==> src/rtl/intr_pkg.sv <==
// ============================================================================
// Module   : intr_pkg
// Purpose  : Shared state encoding for the interrupt pulse arbiter.
// Revision : 1.0 - initial release
// ============================================================================
`default_nettype none

package intr_pkg;

  typedef enum logic [1:0] {
    ST_IDLE     = 2'd0,
    ST_PULSE    = 2'd1,
    ST_GAP      = 2'd2,
    ST_WAIT_ACK = 2'd3
  } intr_state_t;

endpackage

`default_nettype wire

==> src/rtl/intr_edge_chan.sv <==
// ============================================================================
// Module   : intr_edge_chan
// Purpose  : One request channel: rising-edge detect, pending and sticky
//            overflow flags. A new edge wins over a same-cycle grant clear.
// Revision : 1.0 - initial release
// ============================================================================
`default_nettype none

module intr_edge_chan
  import intr_pkg::*;
(
  input  logic CLK,
  input  logic RST_N,
  input  logic press,
  input  logic mask,
  input  logic clr,
  output logic pending,
  output logic overflow
);

  logic press_q, press_d;
  logic pending_q, pending_d;
  logic overflow_q, overflow_d;
  logic set_req;

  always_comb begin
    press_d    = press;
    set_req    = press & ~press_q & mask;
    pending_d  = pending_q;
    overflow_d = overflow_q;
    if (set_req) begin
      pending_d = 1'b1;
      // Only a genuinely lost event counts; an edge racing its own grant is kept.
      if (pending_q && !clr) overflow_d = 1'b1;
    end else if (clr) begin
      pending_d = 1'b0;
    end
  end

  always_ff @(posedge CLK) begin
    if (!RST_N) begin
      press_q    <= 1'b0;
      pending_q  <= 1'b0;
      overflow_q <= 1'b0;
    end else begin
      press_q    <= press_d;
      pending_q  <= pending_d;
      overflow_q <= overflow_d;
    end
  end

  assign pending  = pending_q;
  assign overflow = overflow_q;

endmodule

`default_nettype wire

==> src/rtl/intr_pulse_arbiter.sv <==
// ============================================================================
// Module   : intr_pulse_arbiter
// Purpose  : Fixed-priority arbiter turning latched request edges into
//            PULSE_LEN-cycle interrupt pulses tagged with a channel ID.
// Revision : 1.0 - initial release
// ============================================================================
`default_nettype none

module intr_pulse_arbiter
  import intr_pkg::*;
#(
  parameter int NUM_CH    = 4,
  parameter int PULSE_LEN = 6,
  parameter int ACK_MODE  = 0,
  parameter int ID_W      = ($clog2(NUM_CH) > 0) ? $clog2(NUM_CH) : 1
) (
  input  logic              CLK,
  input  logic              RST_N,
  input  logic [NUM_CH-1:0] press,
  input  logic [NUM_CH-1:0] mask,
  input  logic              intr_ack,
  output logic              interrupt,
  output logic [ID_W-1:0]   intr_id,
  output logic [NUM_CH-1:0] pending,
  output logic [NUM_CH-1:0] overflow
);

  localparam int                CNT_W    = $clog2(PULSE_LEN + 1);
  localparam logic [CNT_W-1:0]  CNT_LOAD = CNT_W'(PULSE_LEN - 1);

  intr_state_t       state_q, state_d;
  logic [CNT_W-1:0]  cnt_q, cnt_d;
  logic [ID_W-1:0]   id_q, id_d;
  logic              interrupt_q, interrupt_d;

  logic [NUM_CH-1:0] eligible;
  logic [NUM_CH-1:0] clr;
  logic              grant_vld;
  logic [ID_W-1:0]   grant_idx;

  for (genvar i = 0; i < NUM_CH; i++) begin : g_chan
    intr_edge_chan u_chan (
      .CLK      (CLK),
      .RST_N    (RST_N),
      .press    (press[i]),
      .mask     (mask[i]),
      .clr      (clr[i]),
      .pending  (pending[i]),
      .overflow (overflow[i])
    );
  end

  assign eligible = pending & mask;

  // Scan from the top so the lowest eligible index is the last one written.
  always_comb begin
    grant_vld = 1'b0;
    grant_idx = '0;
    for (int i = NUM_CH - 1; i >= 0; i--) begin
      if (eligible[i]) begin
        grant_vld = 1'b1;
        grant_idx = ID_W'(i);
      end
    end
  end

  always_comb begin
    state_d = state_q;
    cnt_d   = cnt_q;
    id_d    = id_q;
    clr     = '0;
    case (state_q)
      ST_IDLE: begin
        if (grant_vld) begin
          state_d = ST_PULSE;
          cnt_d   = CNT_LOAD;
          id_d    = grant_idx;
          clr     = NUM_CH'(1) << grant_idx;
        end
      end
      ST_PULSE: begin
        if (cnt_q == '0) state_d = (ACK_MODE != 0) ? ST_WAIT_ACK : ST_GAP;
        else             cnt_d   = cnt_q - CNT_W'(1);
      end
      ST_GAP:      state_d = ST_IDLE;
      ST_WAIT_ACK: if (intr_ack) state_d = ST_IDLE;
      default:     state_d = ST_IDLE;
    endcase
    interrupt_d = (state_d == ST_PULSE);
  end

  always_ff @(posedge CLK) begin
    if (!RST_N) begin
      state_q     <= ST_IDLE;
      cnt_q       <= '0;
      id_q        <= '0;
      interrupt_q <= 1'b0;
    end else begin
      state_q     <= state_d;
      cnt_q       <= cnt_d;
      id_q        <= id_d;
      interrupt_q <= interrupt_d;
    end
  end

  assign interrupt = interrupt_q;
  assign intr_id   = id_q;

endmodule

`default_nettype wire

==> config.mk <==
export PLATFORM = asap7
export DESIGN_NAME = intr_pulse_arbiter
export DESIGN_NICKNAME = d
export VERILOG_FILES = /design/src/rtl/intr_pkg.sv /design/src/rtl/intr_edge_chan.sv /design/src/rtl/intr_pulse_arbiter.sv
export SDC_FILE = /design/constraint.sdc
export NUM_CORES = 1
export LEC_CHECK = 0
export BUFFER_PORTS_ARGS = -buffer_cell BUFx2_ASAP7_75t_R
export CORE_ASPECT_RATIO = 0.8
export CORE_UTILIZATION = 41
export CORNER = WC
export CTS_BUF_LIST = BUFx4_ASAP7_75t_R BUFx8_ASAP7_75t_R
export DETAILED_ROUTE_END_ITERATION = 6
export PLACE_DENSITY_LB_ADDON = 0.15
export SLEW_MARGIN = 20
export SYNTH_ARGS = -nofsm -noshare
export SYNTH_HDL_FRONTEND = slang
export SYNTH_HIERARCHICAL = 1
export SYNTH_MINIMUM_KEEP_SIZE = 0
export SYNTH_SLANG_ARGS = --single-unit
export TNS_END_PERCENT = 30
==> constraint.sdc <==
# times in ps, capacitances in fF
create_clock -name CLK -period 369 [get_ports CLK]
set_input_delay 18.45 -clock CLK [delete_from_list [all_inputs] [get_ports CLK]]
set_output_delay 18.45 -clock CLK [all_outputs]
set_load 5 [all_outputs]
==> impl_metrics.toml, run 1 <==
[status]
status = "finished clean"

[power_and_ir_drop]
p_sw_w = 0.0000313
seqPwrFrac_pct = 51.8
switching_share_pct = 27.9
power_w = 0.000112
combPwrFrac_pct = 25.3
p_int_w = 0.0000808
clockPowerShare_pct = 22.9
peakVddDrop_uv = 1360
p_leak_nw = 221
powerDensity_mw_per_mm2 = 6510

[critical_path]
cp-start-kind = "flop"
cp_max_fo = 4
cp_top_family = "simple AND/OR/NAND/NOR gates"
worstPathRequired_ps = 440
worst-setup-path-type = "flop to flop"
worstSetupEndpointType = "flop"
cp_common_cell = "AND2x4"
cp_cell_sequence = "INVx1 -> NAND2x1 -> AND2x4 -> AND5x2 -> NOR2x1 -> AO21x1 -> AND2x4"
cpMaxStageDelayCell = "DFFHQNx1"
cp_slowest_stage_delay_ps = 87
arrival_ps = 397
crit_buf_inv = 1

[logic_synthesis]
yosys.area.top_type = "DFFHQNx1"
ys_types = 23
ys_top_cells_by_area = "DFFHQNx1 (42%), AND2x4 (6.3%), OA31x2 (6.3%)"
synth.avg_cell_area_sq_um = 0.138
syn_area_sq_um = 13.8
postSynthCellCount = 100
synth_nets = 111
synth_top_area_share_pct = 42.1
yosys_warnings = 36
ys_seq_area_share_pct = 42.1
synth-seq-cells = 20

[route]
wirelength_um = 227
wire_per_inst_um = 1.35
ant_nets = 0
wl_m2_um = 94
viasPerCell = 5.60
drc_errors = 0
m4WireLength_um = 22
firstDrtPassIters = 2
drt_iter0_drc = 20
routed-wl-m3_um = 98
vias = 940

[global_route]
grt_pass1_vias = 930
grt_max_degree = 24
grt_use_total_pct = 5.01
overflow = 0
grt_pass1_wl_um = 375

[layout]
layout_commonest_cell = "BUFx2"
diodes = 0
final_cells = 168
final_cell_mix = "BUFx2 (32), DFFHQNx1 (20), INVx1 (12)"
area_delta_synth_final_pct = 24.8
nets = 145
fin_util_pct = 55.3
drive_above_1_share_pct = 53.0

[placement]
port_buffers = 21
gp_congestion = 0.492
dp_hpwl_um = 170
place_inst = 156

[die]
die_x_um = 8.49
die_area_sq_um = 61.1
die_y_um = 7.20
fp-row-count = 18
ioPinCount = 22
core_area_sq_um = 31.2
start_util_pct = 44.3

[timing]
skew_ps = 3.35
final.period_utilization_pct = 88.4
fmax_mhz = 3070
fin_hold_ws_ps = 11.7
tns_ps = 0
tightestPinTransition_ps = 127
min_period_ps = 326
final_max_slew_viol_count = 0
max_slew_margin_pct = 60.2
setup_violations = 0
rsz0062_at_grt = "false"
hold_viol = 0

[clocking]
cts_tree = "built"
cts_resized = 0
cts_buffers = 3
clock-sinks = 20
post-cts-setup-buffers = 0
clkTransAtPathRegs_ps = 32
cts_buffer_depth = 2
htreeDepth = 1
root_buffer = "BUFx4"
clk_latency_ps = 73

[flow_run]
drv_cap = 0

[worst_hold_path]
hold_class = "input port to flop"
-- layout make-up --
class                           instances  area (sq um)
Tap cell                               36          1.05
Fill cell                             177          14.0
Sequential cell                        20          5.83
Clock buffer                            3         0.306
Inverter                               16         0.758
Multi-Input combinational cell         61          6.98
Timing Repair Buffer                   32          2.33
-- metrics by stage --
stage          setup WS, ps  cell area (sq um)
2_1_floorplan          16.9               13.8
3_3_place_gp           50.4               16.3
3_5_place_dp           46.6               16.3
4_1_cts                42.9               17.2
5_1_grt                32.3               17.3
6_report               42.9               17.3
-- tightest hold or removal path, stage by stage --
cell    delay (ps)
BUFx2           28
AND3x1          27
OA21x2          35
-- cells in the mapped netlist, drive strengths merged --
cell / instances
BUF: 3
NAND2: 4
OA211: 2
OA21: 7
OR2: 1
AND3: 8
AO32: 2
NOR2: 6
NAND3: 1
AND4: 1
AO22: 3
AND5: 2
OA31: 4
DFFHQN: 20
AO21: 5
INV: 16
OAI21: 2
AND2: 13
-- what timing repair did --
item / 4_1_cts / 5_1_grt
hold buffers: 8 / 1
setup endpoints to repair: 0 / 0
hold endpoints to repair: 4 / 1
-- power groups by stage --
stage / combinational (W) / clock, W / sequential [W]
after CTS: 0.0000284 / 0.0000262 / 0.0000582
after detailed placement: 0.0000273 / 0 / 0.0000600
final: 0.0000285 / 0.0000257 / 0.0000582
after global placement: 0.0000271 / 0 / 0.0000600
after global routing: 0.0000297 / 0.0000278 / 0.0000583
after floorplan: 0.0000211 / 0 / 0.0000602
-- sequential cells by signal (all words and copies together) (netlist names) --
register and count:
g_chan.u_chan/press_q 4, state_q 2, cnt_q 3, g_chan.u_chan/pending 4, intr_id 2, interrupt 1, g_chan.u_chan/overflow 4
-- routing by layer --
metal / track usage (%) / share of wire, % / vias to the layer above
M5: 2.28 / 5.3 / 0
M2: 10.5 / 41 / 478
M4: 3.09 / 9.7 / 16
M3: 8.95 / 43 / 46
M1: - / - / 400
M6: 0 / 0 / 0
M7: 0 / 0 / -
-- logic make-up (layout without fill, tap and decap cells) --
logic type,count (synthesis),in the layout,share of synthesized area [%]
and+or+nand+nor,36,36,27.7
AOI/OAI and AO/OA,25,25,22.8
DFF,20,20,42.1
buffers and inverters,19,51,7.38
-- worst paths after layout --
| kind | from | endpoint | slack (ps) | cells after the start |
|---|---|---|---|---|
| max | g_chan[0].u_chan/pending$_SDFFE_PN0P_ | g_chan[3].u_chan/overflow$_SDFFE_PN0P_ | 43 | 7 |
| min | mask[0] | g_chan[0].u_chan/pending$_SDFFE_PN0P_ | 12 | 3 |
| max reg2reg | g_chan[0].u_chan/pending$_SDFFE_PN0P_ | g_chan[3].u_chan/overflow$_SDFFE_PN0P_ | 43 | 7 |
| min reg2reg | g_chan[0].u_chan/press_q$_SDFF_PN0_ | g_chan[0].u_chan/pending$_SDFFE_PN0P_ | 114 | 2 |
(Power assumes the default switching activity.)
==> run 2: changes to the inputs <==
--- a/config.mk
+++ b/config.mk
@@ -7,6 +7,7 @@
 export LEC_CHECK = 0
 export BUFFER_PORTS_ARGS = -buffer_cell BUFx2_ASAP7_75t_R
 export CORE_ASPECT_RATIO = 0.8
+export CORE_MARGIN = 1
 export CORE_UTILIZATION = 41
 export CORNER = WC
 export CTS_BUF_LIST = BUFx4_ASAP7_75t_R BUFx8_ASAP7_75t_R
@@ -15,7 +16,5 @@
 export SLEW_MARGIN = 20
 export SYNTH_ARGS = -nofsm -noshare
 export SYNTH_HDL_FRONTEND = slang
-export SYNTH_HIERARCHICAL = 1
-export SYNTH_MINIMUM_KEEP_SIZE = 0
 export SYNTH_SLANG_ARGS = --single-unit
 export TNS_END_PERCENT = 30
==> constraint.sdc (replaced) <==
# times in ps, capacitances in fF
create_clock -name CLK -period 369 [get_ports CLK]
set_input_delay 18.45 -clock CLK [delete_from_list [all_inputs] [get_ports CLK]]
set_output_delay 18.45 -clock CLK [all_outputs]
set_load 0.5 [all_outputs]
==> run 2 against run 1 <==
Setup slack better by 4.8 ps. Maximum frequency up 1.5%. Critical path type unchanged. Power down 1.2%. Via count down 4.9%. Count of clock-buffer cells in the layout unchanged. Final cell count down 1.8%. Die area down 0.77%. Utilization down 3.4 points. Clock skew down 0.23 ps. Synthesized area down 1.0%. Sequential share of layout area up 2.2 points. Sequential cell count unchanged.
==> impl_metrics.toml, run 2 <==
[power_and_ir_drop]
p_leak_nw = 207
power_w = 0.000111
peakVddDrop_uv = 1960
powerDensity_mw_per_mm2 = 6840

[layout]
diodes = 0
drive_above_1_share_pct = 45.7
fin_util_pct = 51.9
nets = 142
layout_commonest_cell = "BUFx2"
final_cells = 165
final_cell_mix = "BUFx2 (28), DFFHQNx1 (20), INVx1 (16)"
area_delta_synth_final_pct = 18.4

[die]
start_util_pct = 43.8
die_y_um = 7.17
core_area_sq_um = 31.2
fp-row-count = 18
ioPinCount = 22
die_area_sq_um = 60.6
die_x_um = 8.46

[route]
drt_iter0_drc = 18
ant_nets = 0
drc_errors = 0
viasPerCell = 5.42
wirelength_um = 209
wire_per_inst_um = 1.27
vias = 894
firstDrtPassIters = 2

[critical_path]
cp-start-kind = "flop"
cp_max_fo = 7
worstSetupEndpointType = "flop"
worstPathRequired_ps = 424
arrival_ps = 376
worst-setup-path-type = "flop to flop"
reg2reg_depth = 4

[logic_synthesis]
synthTopCellsByCount = "DFFHQNx1 (20), INVx1 (16), BUFx2 (12)"
ys_top_cells_by_area = "DFFHQNx1 (43%), BUFx2 (6.4%), AND3x1 (5.8%)"
synth.most_common_cell = "DFFHQNx1"
postSynthCellCount = 110
yosys.area.top_type = "DFFHQNx1"
syn_area_sq_um = 13.7
synth_nets = 121
synth.avg_cell_area_sq_um = 0.124
synthArstFlopShare_pct = 0
synth_top_area_share_pct = 42.6
synthFlopType = "DFFHQNx1"
ys_seq_area_share_pct = 42.6
yosys_warnings = 1
ys_types = 25
synth-seq-cells = 20

[clocking]
clkTransAtPathRegs_ps = 31
clk_latency_ps = 73
root_buffer = "BUFx4"
cts_buffer_depth = 2
htreeDepth = 1
cts_buffers = 3
cts_tree = "built"
post-cts-setup-buffers = 0
clock-sinks = 20
cts_resized = 0

[timing]
tightestPinTransition_ps = 113
min_period_ps = 321
max_slew_margin_pct = 64.6
skew_ps = 3.12
fmax_mhz = 3110
tns_ps = 0
final.period_utilization_pct = 87.1
rsz0062_at_grt = "false"
hold_viol = 0
final_max_slew_viol_count = 0
setup_violations = 0

[global_route]
grt_use_total_pct = 4.69
grt_use_m4_pct = 2.69
grt_pass1_wl_um = 358
grt_max_degree = 24
use_m2_pct = 10.5
grt_pass1_vias = 908
overflow = 0
top_usage_layer = "M2"
use_m3_pct = 8.35

[placement]
dp_hpwl_um = 164
place_inst = 156
gp_congestion = 0.473
port_buffers = 21

[worst_hold_path]
min_path_cells = 3
hold_class = "input port to flop"

[flow_run]
drv_cap = 0

[status]
status = "finished clean"
run 2: cell count changes in the layout (fill, tap and decap cells not counted), moves of 3 or more:
cell / before / now
AND2x4: 6 / 0
NOR2x1: 6 / 1
AND4x1: 0 / 4
AOI21x1: 0 / 4
BUFx2: 32 / 28
INVx1: 12 / 16
OA31x2: 4 / 0
INVx2: 4 / 1
run 2: repair_timing:
action                                 CTS  global route
hold buffers                             5             1
endpoints found under the hold margin    5             1
setup endpoints to repair                0             0
run 2: critical path, cell delays in order, from the launching register on:
cell and delay, ps:
DFFHQNx1 117, NAND2x1 70, AO21x1 43, AND4x1 47
AO21x1 26
run 2: layer usage:
| metal | wire (um) | up-vias | part of all wire [%] |
|---|---|---|---|
| M7 | 0 | - | 0 |
| M6 | 0 | 0 | 0 |
| M5 | 8 | 0 | 3.8 |
| M4 | 25 | 11 | 12 |
| M3 | 85 | 40 | 41 |
| M2 | 90 | 451 | 43 |
| M1 | - | 392 | - |
run 2: worst paths after layout:
kind | slack [ps] | from | to
worst max-delay path | 48 | state_q[1]$_SDFF_PN0_ | cnt_q[1]$_SDFFE_PN0P_
worst min-delay path | 2 | press[0] | g_chan[0].u_chan.press_q$_SDFF_PN0_
worst max register to register | 48 | state_q[1]$_SDFF_PN0_ | cnt_q[1]$_SDFFE_PN0P_
worst min register to register | 81 | g_chan[2].u_chan.overflow$_SDFFE_PN0P_ | g_chan[2].u_chan.overflow$_SDFFE_PN0P_
run 2: metrics by stage:
step	setup WS, ps	instance area, sq um	hold WS, ps
after floorplan	69.4	13.7	29.4
after global placement	61.0	15.5	57.5
after detailed placement	46.8	15.5	57.5
after CTS	46.8	16.1	0.464
after global routing	37.8	16.2	0.0898
final	47.7	16.2	1.82
run 2: area by class of cell:
cell class	instances	area (sq um)
Clock buffer	3	0.306
Fill cell	173	15.0
Inverter	21	1.11
Multi-Input combinational cell	57	5.88
Sequential cell	20	5.83
Tap cell	36	1.05
Timing Repair Buffer	28	2.04
run 2: where the power goes:
| group | leakage [nW] | switching (W) | internal, W |
|---|---|---|---|
| sequential | 53.8 | 0.00000300 | 0.0000561 |
| clock | 4.95 | 0.0000142 | 0.0000115 |
| combinational | 148 | 0.0000127 | 0.0000131 |
| total | 207 | 0.0000300 | 0.0000808 |
run 2: cell families (layout without fill, tap and decap cells):
logic type	Yosys count	count (layout)	share of synthesized area, %
buf+inv	33	52	14.5
compound gates	25	25	20.1
simple gates	32	32	22.8
flops	20	20	42.6
==> run 3: changes to the inputs <==
--- a/config.mk
+++ b/config.mk
@@ -12,6 +12,7 @@
 export CORNER = WC
 export CTS_BUF_LIST = BUFx4_ASAP7_75t_R BUFx8_ASAP7_75t_R
 export DETAILED_ROUTE_END_ITERATION = 6
+export MAX_ROUTING_LAYER = M5
 export PLACE_DENSITY_LB_ADDON = 0.15
 export SLEW_MARGIN = 20
 export SYNTH_ARGS = -nofsm -noshare
==> run 3 against run 2 <==
Via count rose by 2.6%. Largest power group unchanged. Clock skew grew 0.65 ps. Sequential power about the same. Final cell count rose by 0.61%. Count of clock-buffer cells in the layout unchanged. Routed wire length rose by 0.96%. Highest routed layer unchanged. Register-to-register slack better by 5 ps. Global-route usage is 1.7 points higher. Utilization increased by 0.23 points.
==> impl_metrics.toml, run 3 (synthesized netlist as in run 2, its figures left out) <==
[route]
top_layer = "M5"
drt_iter0_drc = 24
routed-wl-m3_um = 92
wl_m2_um = 89
m4WireLength_um = 21
drc_errors = 0
wire_per_inst_um = 1.27
firstDrtPassIters = 2
ant_nets = 0
viasPerCell = 5.52
wirelength_um = 211
vias = 917

[critical_path]
arrival_ps = 371
cpMaxStageDelayCell = "DFFHQNx1"
worst-setup-path-type = "flop to flop"
startpoint = "state_q[1]$_SDFF_PN0_"
worstSetupEndpointType = "flop"
crit_buf_inv = 0
cp_common_cell = "AO21x1"
worstPathRequired_ps = 424
cp_cell_sequence = "NAND2x1 -> AO21x1 -> AND4x1 -> AO21x1"
r2r_slack_ps = 53
cp_slowest_stage_delay_ps = 115
r2r-end = "cnt_q[1]$_SDFFE_PN0P_"
reg2reg_depth = 4
cp_max_fo = 7
cp-start-kind = "flop"
cp_top_family = "flip-flops"
worstReg2RegStart = "state_q[1]$_SDFF_PN0_"

[clocking]
cts_buffers = 3
clkTransAtPathRegs_ps = 32
cts_buffer_depth = 2
cts_tree = "built"
clock-sinks = 20
clk_latency_ps = 73
htreeDepth = 1
root_buffer = "BUFx4"

[layout]
layout_commonest_cell = "BUFx2"
nets = 143
drive_above_1_share_pct = 46.2
final_cells = 166
area_delta_synth_final_pct = 19.0
diodes = 0
fin_util_pct = 52.1
final_cell_mix = "BUFx2 (29), DFFHQNx1 (20), INVx1 (16)"

[global_route]
grt_pass1_wl_um = 369
grt_max_degree = 24
overflow = 0
grt_pass1_vias = 898
grt_use_total_pct = 6.40

[die]
core_area_sq_um = 31.2
start_util_pct = 43.8
die_area_sq_um = 60.6
fp-row-count = 18
die_y_um = 7.17
die_x_um = 8.46
ioPinCount = 22

[power_and_ir_drop]
powerDensity_mw_per_mm2 = 6810
peakVddDrop_uv = 1410
p_leak_nw = 207

[timing]
setup_violations = 0
min_period_ps = 316
rsz0062_at_grt = "false"
final.period_utilization_pct = 85.6
fmax_mhz = 3170
final_max_slew_viol_count = 0
skew_ps = 3.77
max_slew_margin_pct = 64.4
tightestPinTransition_ps = 114
tns_ps = 0
fin_hold_ws_ps = 1.82
hold_viol = 0

[flow_run]
drv_cap = 0

[worst_hold_path]
hold_class = "input port to flop"
min_path_cells = 3
hold_path_end = "g_chan[3].u_chan.press_q$_SDFF_PN0_"
min_from = "press[3]"

[placement]
gp_congestion = 0.507
dp_hpwl_um = 165
port_buffers = 21
place_inst = 156

[status]
status = "finished clean"
-- run 3: worst max path at each step --
| stage | endpoint | slack, ps | cells after the start |
|---|---|---|---|
| after floorplan | cnt_q[1]$_SDFFE_PN0P_ | 69 | 4 |
| after global placement | cnt_q[1]$_SDFFE_PN0P_ | 61 | 4 |
| after detailed placement | cnt_q[1]$_SDFFE_PN0P_ | 52 | 4 |
| after CTS | cnt_q[1]$_SDFFE_PN0P_ | 54 | 4 |
| after global routing | cnt_q[1]$_SDFFE_PN0P_ | 41 | 4 |
| final | cnt_q[1]$_SDFFE_PN0P_ | 53 | 4 |
-- run 3: through the flow --
stage                     area [sq um]   power, W  worst slack (ps)
after CTS                         16.2   0.000112              53.8
after floorplan                   13.7  0.0000816              69.4
final                             16.3   0.000111              53.1
after global routing              16.3   0.000115              41.2
after detailed placement          15.5  0.0000864              52.3
after global placement            15.5  0.0000863              61.0
-- run 3: per-layer routing --
metal / global-route usage, % / vias to the layer above
M3: 8.78 / 41
M4: 2.90 / 14
M1: - / 394
M2: 10.7 / 468
M6: - / 0
M7: - / -
M5: 1.78 / 0
-- run 3: layout make-up --
cell class                 count  area, sq um
timing repair buffer          29         2.11
fill                         178         14.9
sequential                    20         5.83
tap                           36         1.05
clock buffer                   3        0.306
multi-input combinational     57         5.88
inverter                      21         1.11
-- run 3: tightest hold or removal path, stage by stage --
cell and delay, ps:
BUFx2 23, BUFx2 28, AND2x2 29
-- run 3: repair_timing --
item                                   in CTS  in global routing
hold buffers                                6                  1
setup endpoints to repair                   0                  0
setup buffers                               0                  0
endpoints found under the hold margin       5                  1
gates resized for setup                     0                  0
-- run 3: power by group --
group	switching, W	internal (W)
clock network	0.0000142	0.0000115
logic	0.0000127	0.0000132
registers	0.00000297	0.0000561
total	0.0000299	0.0000809
